==> config.mk <==
export PLATFORM = asap7
export DESIGN_NAME = vmicro16_apb_master_bridge_flat
export DESIGN_NICKNAME = d
export VERILOG_FILES = /design/src/rtl/vmicro16_apb_master_bridge_if.sv /design/src/rtl/vmicro16_apb_master_bridge.sv /design/src/flat_wrapper.sv
export SDC_FILE = /design/constraint.sdc
export NUM_CORES = 1
export LEC_CHECK = 0
export ABC_AREA = 0
export BUFFER_PORTS_ARGS = -buffer_cell BUFx2_ASAP7_75t_R
export CORE_ASPECT_RATIO = 1.4
export CORE_MARGIN = 2.5
export CORE_UTILIZATION = 30
export CORNER = BC
export CTS_CLUSTER_DIAMETER = 30
export CTS_CLUSTER_SIZE = 40
export DETAILED_ROUTE_END_ITERATION = 6
export RECOVER_POWER = 100
export SETUP_SLACK_MARGIN = 2.0
export SLEW_MARGIN = 40
export SYNTH_ARGS = -nofsm -noshare
export SYNTH_HDL_FRONTEND = slang
export SYNTH_SLANG_ARGS = --single-unit
==> constraint.sdc <==
# times in ps, capacitances in fF
create_clock -name clk -period 210 [get_ports clk]
set_clock_uncertainty 10 [all_clocks]
set_input_delay 42 -clock clk [delete_from_list [all_inputs] [get_ports clk]]
set_output_delay 42 -clock clk [all_outputs]
set_load 1 [all_outputs]
==> src/rtl/vmicro16_apb_master_bridge_if.sv <==
// Bundle of the core-side request/response handshake and the APB initiator
// port driven by vmicro16_apb_master_bridge.
// - The "master" modport is the bridge's view.
// - The "slave" modport is the view of whatever sits around the bridge: the
//   core on the request side, and the interconnect/slave on the APB side.
interface vmicro16_apb_master_bridge_if #(
  parameter int BUS_WIDTH  = 16,
  parameter int DATA_WIDTH = 16
);

  // Core request channel
  logic                  req_valid;
  logic                  req_ready;
  logic                  req_write;
  logic [BUS_WIDTH-1:0]  req_addr;
  logic [DATA_WIDTH-1:0] req_wdata;

  // Core response channel
  logic                  rsp_valid;
  logic [DATA_WIDTH-1:0] rsp_rdata;
  logic                  rsp_err;

  // APB initiator port towards the interconnect
  logic [BUS_WIDTH-1:0]  M_PADDR;
  logic                  M_PWRITE;
  logic                  M_PSELx;
  logic                  M_PENABLE;
  logic [DATA_WIDTH-1:0] M_PWDATA;
  logic [DATA_WIDTH-1:0] M_PRDATA;
  logic                  M_PREADY;

  // Watchdog abort pulse towards the SoC watchdog
  logic                  timeout;

  modport master (
    input  req_valid,
    output req_ready,
    input  req_write,
    input  req_addr,
    input  req_wdata,
    output rsp_valid,
    output rsp_rdata,
    output rsp_err,
    output M_PADDR,
    output M_PWRITE,
    output M_PSELx,
    output M_PENABLE,
    output M_PWDATA,
    input  M_PRDATA,
    input  M_PREADY,
    output timeout
  );

  modport slave (
    output req_valid,
    input  req_ready,
    output req_write,
    output req_addr,
    output req_wdata,
    input  rsp_valid,
    input  rsp_rdata,
    input  rsp_err,
    input  M_PADDR,
    input  M_PWRITE,
    input  M_PSELx,
    input  M_PENABLE,
    input  M_PWDATA,
    output M_PRDATA,
    output M_PREADY,
    input  timeout
  );

endinterface

==> src/rtl/vmicro16_apb_master_bridge.sv <==
// Core-side APB initiator.
// - Accepts one valid/ready load/store request at a time.
// - Runs it as a single APB transfer: SETUP for one cycle, then ACCESS.
// - Returns a one-cycle response pulse when the transfer ends.
// A stall watchdog aborts an ACCESS phase that never sees PREADY. It then
// reports an error response instead of leaving the core hung.
module vmicro16_apb_master_bridge #(
  parameter int BUS_WIDTH  = 16,
  parameter int DATA_WIDTH = 16,
  parameter int TIMEOUT    = 255
) (
  input  logic clk,
  input  logic reset,
  vmicro16_apb_master_bridge_if.master bus
);

  // Watchdog counter width. Kept at least one bit so that TIMEOUT == 0,
  // which disables the watchdog, still elaborates.
  localparam int CNT_W = (TIMEOUT > 0) ? $clog2(TIMEOUT + 1) : 1;

  // The counter holds the number of wait cycles already spent in ACCESS.
  // During the TIMEOUT-th ACCESS cycle it therefore reads TIMEOUT-1.
  localparam logic [CNT_W-1:0] ABORT_AT = CNT_W'((TIMEOUT > 0) ? TIMEOUT - 1 : 0);
  localparam logic [CNT_W-1:0] CNT_MAX  = '1;

  typedef enum logic [1:0] {
    ST_IDLE   = 2'd0,
    ST_SETUP  = 2'd1,
    ST_ACCESS = 2'd2
  } state_e;

  state_e                state_q,     state_d;
  logic [BUS_WIDTH-1:0]  paddr_q,     paddr_d;
  logic                  pwrite_q,    pwrite_d;
  logic                  psel_q,      psel_d;
  logic                  penable_q,   penable_d;
  logic [DATA_WIDTH-1:0] pwdata_q,    pwdata_d;
  logic                  rsp_valid_q, rsp_valid_d;
  logic [DATA_WIDTH-1:0] rsp_rdata_q, rsp_rdata_d;
  logic                  rsp_err_q,   rsp_err_d;
  logic                  timeout_q,   timeout_d;
  logic [CNT_W-1:0]      cnt_q,       cnt_d;
  logic                  req_ready;

  // The bridge only takes a request from IDLE, and never while reset is low.
  assign req_ready = (state_q == ST_IDLE) && reset;

  // Register stage. The synchronous active-low reset clears the state, every
  // registered output and the watchdog counter.
  always_ff @(posedge clk) begin
    // NOTE: sequential state uses non-blocking assignments only. Every
    // register then samples the pre-edge value of its neighbours, which
    // avoids simulation races between processes.
    if (!reset) begin
      state_q     <= ST_IDLE;
      paddr_q     <= '0;
      pwrite_q    <= 1'b0;
      psel_q      <= 1'b0;
      penable_q   <= 1'b0;
      pwdata_q    <= '0;
      rsp_valid_q <= 1'b0;
      rsp_rdata_q <= '0;
      rsp_err_q   <= 1'b0;
      timeout_q   <= 1'b0;
      cnt_q       <= '0;
    end else begin
      state_q     <= state_d;
      paddr_q     <= paddr_d;
      pwrite_q    <= pwrite_d;
      psel_q      <= psel_d;
      penable_q   <= penable_d;
      pwdata_q    <= pwdata_d;
      rsp_valid_q <= rsp_valid_d;
      rsp_rdata_q <= rsp_rdata_d;
      rsp_err_q   <= rsp_err_d;
      timeout_q   <= timeout_d;
      cnt_q       <= cnt_d;
    end
  end

  // Next-state and next-output logic for the IDLE -> SETUP -> ACCESS sequence.
  // The pulse outputs default low. Everything else defaults to holding.
  always_comb begin
    // NOTE: every signal written here gets a default first. A path that
    // forgets one would otherwise infer a latch.
    state_d     = state_q;
    paddr_d     = paddr_q;
    pwrite_d    = pwrite_q;
    psel_d      = psel_q;
    penable_d   = penable_q;
    pwdata_d    = pwdata_q;
    rsp_valid_d = 1'b0;
    rsp_rdata_d = rsp_rdata_q;
    rsp_err_d   = rsp_err_q;
    timeout_d   = 1'b0;
    cnt_d       = cnt_q;

    unique case (state_q)
      ST_IDLE: begin
        psel_d    = 1'b0;
        penable_d = 1'b0;
        if (bus.req_valid && req_ready) begin
          // Address, data and direction are captured once here. They then
          // stay stable through SETUP and ACCESS.
          paddr_d  = bus.req_addr;
          pwdata_d = bus.req_wdata;
          pwrite_d = bus.req_write;
          psel_d   = 1'b1;
          cnt_d    = '0;
          state_d  = ST_SETUP;
        end
      end

      ST_SETUP: begin
        psel_d    = 1'b1;
        penable_d = 1'b1;
        state_d   = ST_ACCESS;
      end

      ST_ACCESS: begin
        if (bus.M_PREADY) begin
          // Completion wins over abort, even in the last allowed cycle.
          // Read data is captured on writes as well.
          rsp_valid_d = 1'b1;
          rsp_rdata_d = bus.M_PRDATA;
          rsp_err_d   = 1'b0;
          psel_d      = 1'b0;
          penable_d   = 1'b0;
          state_d     = ST_IDLE;
        end else if ((TIMEOUT != 0) && (cnt_q == ABORT_AT)) begin
          // The slave stalled for the whole allowance. Drop the bus and
          // return an error response with zeroed data.
          rsp_valid_d = 1'b1;
          rsp_rdata_d = '0;
          rsp_err_d   = 1'b1;
          timeout_d   = 1'b1;
          psel_d      = 1'b0;
          penable_d   = 1'b0;
          state_d     = ST_IDLE;
        end else if (cnt_q != CNT_MAX) begin
          // Saturate rather than wrap. This only matters when the watchdog
          // is disabled and a slave stalls forever.
          cnt_d = cnt_q + CNT_W'(1);
        end
      end

      default: begin
        psel_d    = 1'b0;
        penable_d = 1'b0;
        state_d   = ST_IDLE;
      end
    endcase
  end

  assign bus.req_ready = req_ready;
  assign bus.rsp_valid = rsp_valid_q;
  assign bus.rsp_rdata = rsp_rdata_q;
  assign bus.rsp_err   = rsp_err_q;
  assign bus.M_PADDR   = paddr_q;
  assign bus.M_PWRITE  = pwrite_q;
  assign bus.M_PSELx   = psel_q;
  assign bus.M_PENABLE = penable_q;
  assign bus.M_PWDATA  = pwdata_q;
  assign bus.timeout   = timeout_q;

endmodule
==> src/flat_wrapper.sv <==
// flat-port wrapper written by rule: the top's interface ports become plain ports
module vmicro16_apb_master_bridge_flat 
#(
  parameter int BUS_WIDTH  = 16,
  parameter int DATA_WIDTH = 16,
  parameter int TIMEOUT    = 255
)
  (clk, reset, bus_req_valid, bus_req_ready, bus_req_write, bus_req_addr, bus_req_wdata, bus_rsp_valid, bus_rsp_rdata, bus_rsp_err, bus_M_PADDR, bus_M_PWRITE, bus_M_PSELx, bus_M_PENABLE, bus_M_PWDATA, bus_M_PRDATA, bus_M_PREADY, bus_timeout);
  vmicro16_apb_master_bridge_if #(.BUS_WIDTH(BUS_WIDTH), .DATA_WIDTH(DATA_WIDTH)) bus_i ();
  input  logic clk;
  input  logic reset;
  input wire logic [$bits(bus_i.req_valid)-1:0] bus_req_valid;
  output wire logic [$bits(bus_i.req_ready)-1:0] bus_req_ready;
  input wire logic [$bits(bus_i.req_write)-1:0] bus_req_write;
  input wire logic [$bits(bus_i.req_addr)-1:0] bus_req_addr;
  input wire logic [$bits(bus_i.req_wdata)-1:0] bus_req_wdata;
  output wire logic [$bits(bus_i.rsp_valid)-1:0] bus_rsp_valid;
  output wire logic [$bits(bus_i.rsp_rdata)-1:0] bus_rsp_rdata;
  output wire logic [$bits(bus_i.rsp_err)-1:0] bus_rsp_err;
  output wire logic [$bits(bus_i.M_PADDR)-1:0] bus_M_PADDR;
  output wire logic [$bits(bus_i.M_PWRITE)-1:0] bus_M_PWRITE;
  output wire logic [$bits(bus_i.M_PSELx)-1:0] bus_M_PSELx;
  output wire logic [$bits(bus_i.M_PENABLE)-1:0] bus_M_PENABLE;
  output wire logic [$bits(bus_i.M_PWDATA)-1:0] bus_M_PWDATA;
  input wire logic [$bits(bus_i.M_PRDATA)-1:0] bus_M_PRDATA;
  input wire logic [$bits(bus_i.M_PREADY)-1:0] bus_M_PREADY;
  output wire logic [$bits(bus_i.timeout)-1:0] bus_timeout;
  assign bus_i.req_valid = bus_req_valid;
  assign bus_req_ready = bus_i.req_ready;
  assign bus_i.req_write = bus_req_write;
  assign bus_i.req_addr = bus_req_addr;
  assign bus_i.req_wdata = bus_req_wdata;
  assign bus_rsp_valid = bus_i.rsp_valid;
  assign bus_rsp_rdata = bus_i.rsp_rdata;
  assign bus_rsp_err = bus_i.rsp_err;
  assign bus_M_PADDR = bus_i.M_PADDR;
  assign bus_M_PWRITE = bus_i.M_PWRITE;
  assign bus_M_PSELx = bus_i.M_PSELx;
  assign bus_M_PENABLE = bus_i.M_PENABLE;
  assign bus_M_PWDATA = bus_i.M_PWDATA;
  assign bus_i.M_PRDATA = bus_M_PRDATA;
  assign bus_i.M_PREADY = bus_M_PREADY;
  assign bus_timeout = bus_i.timeout;
  vmicro16_apb_master_bridge #(.BUS_WIDTH(BUS_WIDTH), .DATA_WIDTH(DATA_WIDTH), .TIMEOUT(TIMEOUT)) u_core (.clk(clk), .reset(reset), .bus(bus_i));
endmodule
==> impl_metrics.prom, run 1 <==
# TYPE chip_impl_metric gauge
chip_impl_metric{name="yosys_warnings",unit=""} 1
chip_impl_metric{name="drt_pre_antenna_iters",unit=""} 4
chip_impl_metric{name="part_of_the_power_in_the_clock_network",unit=""} 0.342
chip_impl_metric{name="drv_cap",unit=""} 0
chip_impl_metric{name="final.min_clock_period",unit="ps"} 194
chip_impl_metric{name="rows",unit=""} 48
chip_impl_metric{name="synth_simple_gate_area_share",unit=""} 0.166
chip_impl_metric{name="total_power",unit="uW"} 968
chip_impl_metric{name="p_int",unit="uW"} 735
chip_impl_metric{name="min_period_over_period",unit=""} 0.923
chip_impl_info{name="layout.cells.most_common",value="BUFx2_ASAP7_75t_R"} 1
chip_impl_info{name="synth_comb_area_leader",value="compound AO/OA/AOI/OAI gates"} 1
chip_impl_metric{name="route.detailed.wl_per_inst",unit="um"} 1.89
chip_impl_metric{name="syn_nets",unit=""} 337
chip_impl_metric{name="cp.arrival",unit="ps"} 226
chip_impl_metric{name="drt_iter0_markers",unit=""} 77
chip_impl_metric{name="die_area",unit="sq um"} 262
chip_impl_metric{name="final_nets",unit=""} 467
chip_impl_metric{name="start_util",unit=""} 0.307
chip_impl_metric{name="grt_first_pass_wirelength",unit="mm"} 1.46
chip_impl_metric{name="grt_overflow_total",unit=""} 0
chip_impl_metric{name="area_growth_syn_to_layout",unit="%"} 35.5
chip_impl_metric{name="clock-sinks",unit=""} 64
chip_impl_metric{name="die_height",unit="um"} 18.2
chip_impl_info{name="crit_chain",value="OR4x1 > OR4x2 > AO21x1 > AND2x4 > AO32x1"} 1
chip_impl_info{name="critPathLaunchType",value="register"} 1
chip_impl_metric{name="final-max-slew-violation-count",unit=""} 0
chip_impl_metric{name="static-leakage-power",unit="nW"} 32.1
chip_impl_metric{name="via_count_of_the_first_global_routing_pass",unit=""} 2865
chip_impl_info{name="worstSetupPathType",value="register to register"} 1
chip_impl_info{name="clockRootBuffer",value="BUFx4_ASAP7_75t_R"} 1
chip_impl_metric{name="clk-insertion-delay-late",unit="ps"} 45
chip_impl_metric{name="synth.ff_latch_count",unit=""} 64
chip_impl_metric{name="power_frac_seq",unit=""} 0.512
chip_impl_info{name="final_cell_mix",value="125 x BUFx2_ASAP7_75t_R, 66 x INVx1_ASAP7_75t_R, 64 x DFFHQNx1_ASAP7_75t_R"} 1
chip_impl_metric{name="global_route_total_usage_across_every_layer",unit=""} 0.0442
chip_impl_metric{name="grt_start_max_net_pins",unit=""} 43
chip_impl_metric{name="worst-slew-pin-transition",unit="ps"} 74.5
chip_impl_metric{name="synthXorXnorAreaFrac",unit=""} 0
chip_impl_metric{name="cp_data_required_time",unit="ps"} 243
chip_impl_info{name="worst_hold_path_type",value="input pin to register"} 1
chip_impl_metric{name="detailed_place_hpwl",unit="um"} 761
chip_impl_metric{name="clk_pin_slew",unit="ps"} 15
chip_impl_metric{name="synth.distinct_cells",unit=""} 29
chip_impl_metric{name="hold_viol_final",unit=""} 0
chip_impl_info{name="status",value="finished, final reports clean"} 1
chip_impl_metric{name="final-setup-viol-count",unit=""} 0
chip_impl_metric{name="synth-compound-area-share",unit=""} 0.220
chip_impl_info{name="endpoint_kind",value="register"} 1
chip_impl_metric{name="diodes",unit=""} 0
chip_impl_metric{name="powerDensity",unit="nW/um^2"} 19200
chip_impl_metric{name="final.setup.tns",unit="ps"} 0
chip_impl_metric{name="cp_max_fo",unit=""} 16
chip_impl_metric{name="port-buffer-count",unit=""} 107
chip_impl_metric{name="max_freq",unit="GHz"} 5.16
chip_impl_metric{name="core-area",unit="sq um"} 121
chip_impl_metric{name="cts-buffers-inserted",unit=""} 9
chip_impl_metric{name="worst_rel_slew_slack",unit=""} 0.767
chip_impl_metric{name="route.m4.wl",unit="um"} 103
chip_impl_metric{name="worst_ir_drop_vdd",unit="mV"} 4.02
chip_impl_info{name="cts_tree",value="built"} 1
chip_impl_metric{name="via_per_inst",unit=""} 5.81
chip_impl_metric{name="synth_seq_area_share",unit=""} 0.503
chip_impl_metric{name="slowest_delay",unit="ps"} 45
chip_impl_info{name="grt_setup_unrepaired",value="false"} 1
chip_impl_metric{name="netlist_instances",unit=""} 284
chip_impl_metric{name="sw_frac_of_total",unit=""} 0.241
chip_impl_metric{name="routed-wl-m3",unit="um"} 418
chip_impl_metric{name="num-fill-cells",unit=""} 631
chip_impl_metric{name="number_of_h_tree_branching_levels",unit=""} 3
chip_impl_metric{name="clockBufferDepth",unit=""} 2
chip_impl_metric{name="dieWidth",unit="um"} 14.4
chip_impl_metric{name="wl_on_m2",unit="um"} 337
chip_impl_metric{name="route.final.wire_length",unit="um"} 971
chip_impl_metric{name="pwr-share-comb",unit=""} 0.146
chip_impl_metric{name="share_of_synthesized_cell_area_in_full_adder_half_adder_and_majority_cells",unit=""} 0
chip_impl_metric{name="layout-drive-gt1-share",unit=""} 0.548
chip_impl_info{name="cp_slowest_cell",value="DFFHQNx1_ASAP7_75t_R"} 1
chip_impl_metric{name="netlist_area",unit="sq um"} 37.1
chip_impl_metric{name="post-cts-setup-buffer-count",unit=""} 0
chip_impl_metric{name="num_vias",unit=""} 2985
chip_impl_metric{name="boundaryPins",unit=""} 108
chip_impl_metric{name="netSwitchingPower",unit="uW"} 233
chip_impl_metric{name="postSynthAreaPerCell",unit="sq um"} 0.131
chip_impl_metric{name="routabilityCongestion",unit=""} 0.531
chip_impl_metric{name="route.antenna.remaining_nets",unit=""} 0
chip_impl_metric{name="post-route-drc-count",unit=""} 0
-- synthesized netlist by cell type --
library cell / count / area [sq um]
OR2x2_ASAP7_75t_R: 34 / 2.97
OR2x4_ASAP7_75t_R: 1 / 0.117
OR3x2_ASAP7_75t_R: 1 / 0.102
DFFHQNx1_ASAP7_75t_R: 64 / 18.7
AO221x1_ASAP7_75t_R: 1 / 0.146
AO33x2_ASAP7_75t_R: 1 / 0.146
OR3x1_ASAP7_75t_R: 6 / 0.525
OA21x2_ASAP7_75t_R: 3 / 0.306
AO21x1_ASAP7_75t_R: 7 / 0.612
AND2x2_ASAP7_75t_R: 3 / 0.262
OR4x2_ASAP7_75t_R: 1 / 0.117
NOR2x1_ASAP7_75t_R: 1 / 0.0875
OR4x1_ASAP7_75t_R: 2 / 0.204
AOI22x1_ASAP7_75t_R: 1 / 0.146
AND3x1_ASAP7_75t_R: 5 / 0.437
AO32x1_ASAP7_75t_R: 18 / 2.10
NAND2x1_ASAP7_75t_R: 8 / 0.700
OAI21x1_ASAP7_75t_R: 1 / 0.117
BUFx2_ASAP7_75t_R: 13 / 0.948
OR5x1_ASAP7_75t_R: 1 / 0.117
BUFx3_ASAP7_75t_R: 2 / 0.175
AOI21x1_ASAP7_75t_R: 3 / 0.350
OAI22x1_ASAP7_75t_R: 1 / 0.146
NOR3x1_ASAP7_75t_R: 1 / 0.160
AND2x4_ASAP7_75t_R: 1 / 0.146
BUFx6f_ASAP7_75t_R: 1 / 0.146
OA211x2_ASAP7_75t_R: 35 / 4.08
INVx1_ASAP7_75t_R: 66 / 2.89
AND4x1_ASAP7_75t_R: 2 / 0.204
-- critical path, delay by kind of cell (launching register included) --
family | cells | cell delay, ps
AND/OR/NAND/NOR | 3 | 89
AO/OA/AOI/OAI | 2 | 43
flip-flops | 1 | 45
-- kinds of logic (layout without fill, tap and decap cells) --
| kind of cell | Yosys count | count (layout) |
|---|---|---|
| buffers and inverters | 82 | 216 |
| DFF | 64 | 64 |
| AOI/OAI and AO/OA | 71 | 71 |
| and+or+nand+nor | 67 | 67 |
-- routing by layer --
metal	track usage	share of wire	up-vias
M4	0.0270	0.11	79
M2	0.0802	0.35	1532
M6	0	0	0
M3	0.0783	0.43	167
M1	-	-	1207
M7	0	0	-
M5	0.0344	0.12	0
-- stage by stage --
| step | worst slack (ps) | cell area [sq um] | hold slack [ps] | cells | utilization |
|---|---|---|---|---|---|
| 5_1_grt | 12.3 | 50.3 | 0.00799 | 514 | 0.415 |
| 4_1_cts | 17.6 | 50.0 | 0.378 | 509 | 0.413 |
| 3_3_place_gp | 14.8 | 47.6 | 33.0 | 484 | 0.394 |
| 3_5_place_dp | 12.4 | 47.6 | 33.5 | 484 | 0.394 |
| 2_1_floorplan | 6.36 | 37.1 | 28.2 | 284 | - |
| 6_report | 16.2 | 50.3 | 2.12 | 514 | 0.415 |
-- path summary, 6_finish.rpt --
path / startpoint / endpoint / slack [ps] / cells after the start
max: u_core.cnt_q[5] / u_core.bus.rsp_rdata[7] / 16 / 5
min: bus_M_PRDATA[2] / u_core.bus.rsp_rdata[2] / 2 / 2
max reg2reg: u_core.cnt_q[5] / u_core.bus.rsp_rdata[7] / 16 / 5
min reg2reg: u_core.bus.rsp_rdata[14] / u_core.bus.rsp_rdata[14] / 34 / 2
-- power by group through the flow --
| stage | registers (mW) | logic [mW] | clock network [mW] |
|---|---|---|---|
| after floorplan | 0.511 | 0.0824 | 0 |
| after global placement | 0.511 | 0.136 | 0 |
| after detailed placement | 0.512 | 0.137 | 0 |
| after CTS | 0.496 | 0.141 | 0.338 |
| after global routing | 0.496 | 0.149 | 0.353 |
| final | 0.496 | 0.141 | 0.331 |
-- state kept, by name, summed over array words and instances (netlist names), 2 cells and up --
name                  flops
u_core.state_q            2
u_core.bus.M_PADDR       16
u_core.bus.M_PWDATA      16
u_core.cnt_q              8
u_core.bus.rsp_rdata     16
-- layout make-up --
cell class	instances	area, sq um	area share
multi-input combinational	138	14.3	0.284
sequential	64	18.7	0.371
inverter	66	2.89	0.0574
timing repair buffer	135	10.1	0.200
tap	96	2.80	0.0557
clock inverter	2	0.146	0.00290
clock buffer	13	1.46	0.0290
-- repair_timing --
item,CTS,global route
resized for setup,0,0
hold buffers,10,5
endpoints found under the hold margin,10,5
No activity file was read; power rests on OpenSTA's default activity.
==> run 2, diff against run 1 <==
Settings changed: GPL_ROUTABILITY_DRIVEN set to 0, GPL_TIMING_DRIVEN set to 0.
==> run 2 against run 1 <==
Net effect:
- sequential cell count is the same
- final cell count grew 1.4%
- combinational power grew 3%
- sequential share of layout area shrank 0.89 points
- worst hold slack gained 6.7 ps
- count of clock-buffer cells in the layout is the same
- register-to-register slack lost 9.5 ps
- critical path type unchanged
- sequential power is essentially flat
- via count shrank 0.64%
==> impl_metrics.prom, run 2 (same netlist as run 1, synthesis figures left out) <==
# TYPE chip_impl_metric gauge
chip_impl_info{name="r2r_end",value="u_core.bus.rsp_rdata[12]"} 1
chip_impl_metric{name="p_int",unit="uW"} 841
chip_impl_metric{name="slowest_delay",unit="ps"} 39
chip_impl_metric{name="grt_start_max_net_pins",unit=""} 13
chip_impl_metric{name="die_height",unit="um"} 18.2
chip_impl_info{name="hold-path-endpoint",value="u_core.bus.rsp_rdata[3]"} 1
chip_impl_metric{name="drt_iter0_markers",unit=""} 65
chip_impl_metric{name="final.setup.worst_slack",unit="ps"} 6.69
chip_impl_metric{name="worst_rel_slew_slack",unit=""} 0.869
chip_impl_info{name="grt_setup_unrepaired",value="false"} 1
chip_impl_info{name="worst_hold_path_type",value="input pin to register"} 1
chip_impl_metric{name="layout-drive-gt1-share",unit=""} 0.562
chip_impl_metric{name="core-area",unit="sq um"} 121
chip_impl_metric{name="dieWidth",unit="um"} 14.4
chip_impl_metric{name="area_growth_syn_to_layout",unit="%"} 38.8
chip_impl_metric{name="via_count_of_the_first_global_routing_pass",unit=""} 2920
chip_impl_metric{name="final-setup-viol-count",unit=""} 0
chip_impl_metric{name="cp_max_fo",unit=""} 10
chip_impl_info{name="status",value="finished, final reports clean"} 1
chip_impl_info{name="clockRootBuffer",value="BUFx4_ASAP7_75t_R"} 1
chip_impl_metric{name="r2r.worst_path.cells",unit=""} 6
chip_impl_metric{name="route.m4.wl",unit="um"} 102
chip_impl_metric{name="drt_pre_antenna_iters",unit=""} 4
chip_impl_metric{name="boundaryPins",unit=""} 108
chip_impl_metric{name="hold_viol_final",unit=""} 0
chip_impl_info{name="hold_start",value="bus_M_PREADY"} 1
chip_impl_metric{name="die_area",unit="sq um"} 262
chip_impl_metric{name="cts-buffers-inserted",unit=""} 9
chip_impl_metric{name="place_worst_setup_slack",unit="ps"} -23.4
chip_impl_info{name="cp_slowest_cell",value="DFFHQNx1_ASAP7_75t_R"} 1
chip_impl_metric{name="routed-wl-m3",unit="um"} 421
chip_impl_metric{name="num_vias",unit=""} 2966
chip_impl_metric{name="final_nets",unit=""} 473
chip_impl_metric{name="dpl-instance-area",unit="sq um"} 47.6
chip_impl_info{name="cpLargestDelayFamily",value="simple AND/OR/NAND/NOR gates"} 1
chip_impl_metric{name="route.final.wire_length",unit="um"} 985
chip_impl_metric{name="final-max-slew-violation-count",unit=""} 0
chip_impl_metric{name="static-leakage-power",unit="nW"} 33.2
chip_impl_metric{name="rows",unit=""} 48
chip_impl_metric{name="max_freq",unit="GHz"} 4.92
chip_impl_metric{name="worst_ir_drop_vdd",unit="mV"} 6.21
chip_impl_info{name="final_cell_mix",value="133 x BUFx2_ASAP7_75t_R, 66 x INVx1_ASAP7_75t_R, 64 x DFFHQNx1_ASAP7_75t_R"} 1
chip_impl_metric{name="number_of_h_tree_branching_levels",unit=""} 3
chip_impl_info{name="critPathLaunchType",value="register"} 1
chip_impl_info{name="reg2reg_from",value="u_core.cnt_q[7]"} 1
chip_impl_metric{name="min_period_over_period",unit=""} 0.968
chip_impl_metric{name="route.detailed.wl_per_inst",unit="um"} 1.89
chip_impl_info{name="worstSetupPathType",value="register to register"} 1
chip_impl_metric{name="clk_pin_slew",unit="ps"} 18
chip_impl_metric{name="route.antenna.remaining_nets",unit=""} 0
chip_impl_metric{name="detailed_place_hpwl",unit="um"} 794
chip_impl_metric{name="clockBufferDepth",unit=""} 2
chip_impl_metric{name="worst-slew-pin-transition",unit="ps"} 42.0
chip_impl_metric{name="grt_overflow_total",unit=""} 0
chip_impl_metric{name="clock-sinks",unit=""} 64
chip_impl_metric{name="pwr-share-comb",unit=""} 0.132
chip_impl_metric{name="powerDensity",unit="nW/um^2"} 21300
chip_impl_metric{name="cp.arrival",unit="ps"} 238
chip_impl_metric{name="drv_cap",unit=""} 0
chip_impl_info{name="endpoint_kind",value="register"} 1
chip_impl_metric{name="worst-path-buf-inv",unit=""} 1
chip_impl_metric{name="clk-insertion-delay-late",unit="ps"} 46
chip_impl_info{name="crit_chain",value="OR4x1 > OR4x2 > AO21x1 > AND2x4 > BUFx6f > AO32x1"} 1
chip_impl_metric{name="fin_worst_hold_slack",unit="ps"} 8.81
chip_impl_metric{name="finalInstanceArea",unit="sq um"} 51.5
chip_impl_metric{name="port-buffer-count",unit=""} 106
chip_impl_metric{name="diodes",unit=""} 0
chip_impl_metric{name="worst-r2r-setup-slack",unit="ps"} 7
chip_impl_info{name="cts_tree",value="built"} 1
chip_impl_metric{name="power_frac_seq",unit=""} 0.451
chip_impl_metric{name="num-fill-cells",unit=""} 670
chip_impl_metric{name="netSwitchingPower",unit="uW"} 256
chip_impl_metric{name="whs_path_depth",unit=""} 2
chip_impl_metric{name="wl_on_m2",unit="um"} 340
chip_impl_metric{name="via_per_inst",unit=""} 5.69
chip_impl_metric{name="final_core_util",unit=""} 0.426
chip_impl_metric{name="grt_first_pass_wirelength",unit="mm"} 1.48
chip_impl_metric{name="final.min_clock_period",unit="ps"} 203
chip_impl_metric{name="total_power",unit="mW"} 1.10
chip_impl_metric{name="sw_frac_of_total",unit=""} 0.234
chip_impl_metric{name="cp_data_required_time",unit="ps"} 245
chip_impl_metric{name="start_util",unit=""} 0.307
chip_impl_metric{name="post-route-drc-count",unit=""} 0
chip_impl_metric{name="part_of_the_power_in_the_clock_network",unit=""} 0.417
chip_impl_metric{name="global_route_total_usage_across_every_layer",unit=""} 0.0453
chip_impl_info{name="layout.cells.most_common",value="BUFx2_ASAP7_75t_R"} 1
[run 2: how the worst max path moves through the flow]
stage	cells past startpoint	slack, ps	start	end
after floorplan	6	6	u_core.cnt_q[6]	u_core.bus.rsp_rdata[8]
after global placement	7	-23	reset	u_core.bus.M_PADDR[10]
after detailed placement	7	-23	reset	u_core.bus.M_PADDR[6]
after CTS	6	3	u_core.state_q[0]	u_core.bus.M_PWDATA[5]
after global routing	6	2	u_core.state_q[0]	u_core.bus.M_PWDATA[14]
final	6	7	u_core.cnt_q[7]	u_core.bus.rsp_rdata[12]
[run 2: cell type report]
cell class	count	area, sq um	area share
inverter	66	2.89	0.0560
buffer	16	1.30	0.0252
sequential	64	18.7	0.362
timing repair buffer	125	9.16	0.178
clock inverter	3	0.306	0.00594
tap	96	2.80	0.0543
multi-input combinational	138	14.4	0.279
clock buffer	13	2.06	0.0399
[run 2: power groups by stage]
stage,registers [mW],logic (mW),clock network [mW]
2_1_floorplan,0.511,0.0824,0
3_3_place_gp,0.512,0.138,0
3_5_place_dp,0.512,0.139,0
4_1_cts,0.495,0.147,0.465
5_1_grt,0.495,0.154,0.480
6_report,0.495,0.145,0.458
[run 2: per-stage QoR]
stage / TNS [ps] / instances
after floorplan: 0 / 284
after global placement: -702 / 486
final: 0 / 521
after global routing: 0 / 521
after CTS: 0 / 521
after detailed placement: -716 / 486
[run 2: repair_timing]
| action | in CTS | in global routing |
|---|---|---|
| pin swaps | 1 | 0 |
| endpoints found under the hold margin | 16 | 0 |
| hold buffers | 16 | 0 |
| setup buffers | 3 | 0 |
| gates resized for setup | 1 | 3 |
| setup endpoints to repair | 37 | 29 |
[run 2: layer usage]
| metal | track usage | vias to the layer above |
|---|---|---|
| M1 | - | 1220 |
| M7 | 0 | - |
| M5 | 0.0366 | 2 |
| M4 | 0.0284 | 89 |
| M2 | 0.0806 | 1495 |
| M3 | 0.0800 | 160 |
| M6 | 0 | 0 |
==> run 3, diff against run 2 <==
Settings changed: CTS_BUF_LIST set to BUFx4_ASAP7_75t_R BUFx8_ASAP7_75t_R, CTS_CLUSTER_SIZE 40 to 12, REMOVE_ABC_BUFFERS set to 1.
==> run 3 against run 2 <==
Net effect:
- sequential power about the same
- sequential cell count unchanged
- worst hold slack improved by 3.2 ps
==> impl_metrics.prom, run 3 (same netlist as run 1, synthesis figures left out) <==
# TYPE chip_impl_metric gauge
chip_impl_info{name="status",value="finished, final reports clean"} 1
chip_impl_metric{name="powerDensity",unit="nW/um^2"} 18700
chip_impl_metric{name="via_per_inst",unit=""} 5.74
chip_impl_metric{name="drt_iter0_markers",unit=""} 92
chip_impl_metric{name="finalNonFillerCells",unit=""} 507
chip_impl_metric{name="post-route-drc-count",unit=""} 0
chip_impl_metric{name="grt_start_max_net_pins",unit=""} 45
chip_impl_info{name="critPathLaunchType",value="register"} 1
chip_impl_metric{name="worst-slew-pin-transition",unit="ps"} 93.9
chip_impl_metric{name="dpl-instance-area",unit="sq um"} 46.5
chip_impl_metric{name="cp.arrival",unit="ps"} 235
chip_impl_metric{name="route.detailed.wl_per_inst",unit="um"} 1.91
chip_impl_metric{name="core-area",unit="sq um"} 121
chip_impl_metric{name="final.min_clock_period",unit="ps"} 201
chip_impl_metric{name="worst-r2r-setup-slack",unit="ps"} 9
chip_impl_metric{name="global_route_total_usage_across_every_layer",unit=""} 0.0442
chip_impl_info{name="layout.cells.most_common",value="BUFx2_ASAP7_75t_R"} 1
chip_impl_metric{name="fin_worst_hold_slack",unit="ps"} 12.0
chip_impl_metric{name="via_count_of_the_first_global_routing_pass",unit=""} 2839
chip_impl_metric{name="start_util",unit=""} 0.307
chip_impl_metric{name="route.final.wire_length",unit="um"} 967
chip_impl_metric{name="placed_cells",unit=""} 471
chip_impl_metric{name="slowest_delay",unit="ps"} 47
chip_impl_metric{name="total_power",unit="uW"} 925
chip_impl_metric{name="clock-sinks",unit=""} 64
chip_impl_metric{name="cts-buffers-inserted",unit=""} 9
chip_impl_metric{name="max_freq",unit="GHz"} 4.97
chip_impl_info{name="cts_tree",value="built"} 1
chip_impl_metric{name="worst_rel_slew_slack",unit=""} 0.707
chip_impl_metric{name="cp_data_required_time",unit="ps"} 244
chip_impl_metric{name="cp_max_fo",unit=""} 16
chip_impl_metric{name="rows",unit=""} 48
chip_impl_metric{name="clk-insertion-delay-late",unit="ps"} 45
chip_impl_metric{name="final-setup-viol-count",unit=""} 0
chip_impl_metric{name="detailed_place_hpwl",unit="um"} 715
chip_impl_metric{name="num_vias",unit=""} 2908
chip_impl_info{name="crit_chain",value="OR4x1 > OR4x2 > AO21x1 > AND2x4 > AO32x1"} 1
chip_impl_metric{name="layout-drive-gt1-share",unit=""} 0.550
chip_impl_metric{name="grt_overflow_total",unit=""} 0
chip_impl_info{name="cp_slowest_cell",value="DFFHQNx1_ASAP7_75t_R"} 1
chip_impl_info{name="endpoint_kind",value="register"} 1
chip_impl_metric{name="boundaryPins",unit=""} 108
chip_impl_info{name="grt_setup_unrepaired",value="false"} 1
chip_impl_metric{name="dieWidth",unit="um"} 14.4
chip_impl_metric{name="static-leakage-power",unit="nW"} 31.2
chip_impl_metric{name="final_nets",unit=""} 460
chip_impl_metric{name="clk_pin_slew",unit="ps"} 17
chip_impl_metric{name="hold_viol_final",unit=""} 0
chip_impl_metric{name="worst_ir_drop_vdd",unit="mV"} 3.74
chip_impl_metric{name="drt_pre_antenna_iters",unit=""} 4
chip_impl_metric{name="diodes",unit=""} 0
chip_impl_metric{name="area_growth_syn_to_layout",unit="%"} 33.5
chip_impl_info{name="final_cell_mix",value="123 x BUFx2_ASAP7_75t_R, 65 x INVx1_ASAP7_75t_R, 64 x DFFHQNx1_ASAP7_75t_R"} 1
chip_impl_metric{name="port-buffer-count",unit=""} 107
chip_impl_metric{name="die_area",unit="sq um"} 262
chip_impl_metric{name="die_height",unit="um"} 18.2
chip_impl_metric{name="route.antenna.remaining_nets",unit=""} 0
chip_impl_metric{name="drv_cap",unit=""} 0
chip_impl_metric{name="number_of_h_tree_branching_levels",unit=""} 3
chip_impl_metric{name="min_period_over_period",unit=""} 0.958
chip_impl_metric{name="final-max-slew-violation-count",unit=""} 0
chip_impl_info{name="clockRootBuffer",value="BUFx4_ASAP7_75t_R"} 1
chip_impl_metric{name="grt_first_pass_wirelength",unit="mm"} 1.45
chip_impl_metric{name="finalInstanceArea",unit="sq um"} 49.6
chip_impl_info{name="worstSetupPathType",value="register to register"} 1
chip_impl_info{name="worst_hold_path_type",value="input pin to register"} 1
chip_impl_metric{name="clockBufferDepth",unit=""} 2
==> run 3: cell count changes in the layout (fill, tap and decap cells not counted), moves of 2 or more <==
cell / delta
INVx4_ASAP7_75t_R: +2
BUFx2_ASAP7_75t_R: -10
BUFx3_ASAP7_75t_R: -3
INVx5_ASAP7_75t_R: -2
INVx3_ASAP7_75t_R: +2
BUFx12_ASAP7_75t_R: -3
INVx2_ASAP7_75t_R: +2
==> run 3: where the power goes <==
part           internal, mW  leakage (nW)  switching [mW]
sequential            0.488          10.5         0.00653
combinational        0.0782          19.8          0.0639
clock                 0.116         0.978           0.172
==> run 3: cell type report <==
cell class	instances	area, sq um
clock buffers	9	0.919
clock inverters	6	0.437
flip-flops and latches	64	18.7
inverters	66	2.95
multi-input cells	139	14.5
well taps	96	2.80
fillers	640	71.5
repair buffers	127	9.32
==> run 3: what timing repair did <==
action / 4_1_cts / 5_1_grt
hold buffers: 9 / 7
pin swaps: 1 / 0
hold endpoints to repair: 9 / 7
setup buffers: 2 / 2
setup endpoints to repair: 43 / 5
gates resized for setup: 6 / 1
gates cloned: 1 / 0
==> run 3: through the flow <==
step | TNS (ps) | utilization | setup WS (ps)
4_1_cts | 0 | 0.404 | 6.67
5_1_grt | 0 | 0.409 | 2.49
3_5_place_dp | -6667 | 0.384 | -193
6_report | 0 | 0.409 | 8.82
3_3_place_gp | -8691 | 0.384 | -246
2_1_floorplan | -3270 | - | -113
==> run 3: layer usage <==
metal  wire (um)  vias up  global-route usage
M1             -     1194                   -
M2           348     1493              0.0801
M4           152       52              0.0424
M3           403      169              0.0759
M7             0        -                   0
M6             0        0                   0
M5            63        0              0.0217
==> run 3: path summary, 6_finish.rpt <==
| check | start | to | depth (start not counted) |
|---|---|---|---|
| worst max register to register | u_core.cnt_q[4] | u_core.bus.rsp_rdata[11] | 5 |
| worst min register to register | u_core.cnt_q[6] | u_core.cnt_q[6] | 1 |
| worst max-delay path | u_core.cnt_q[4] | u_core.bus.rsp_rdata[11] | 5 |
| worst min-delay path | bus_M_PRDATA[13] | u_core.bus.rsp_rdata[13] | 3 |
==> run 3: worst max-delay path: cells and delay by family (launching register included) <==
| kind | cells | cell delay [ps] |
|---|---|---|
| compound gates | 2 | 45 |
| flops | 1 | 47 |
| simple gates | 3 | 96 |
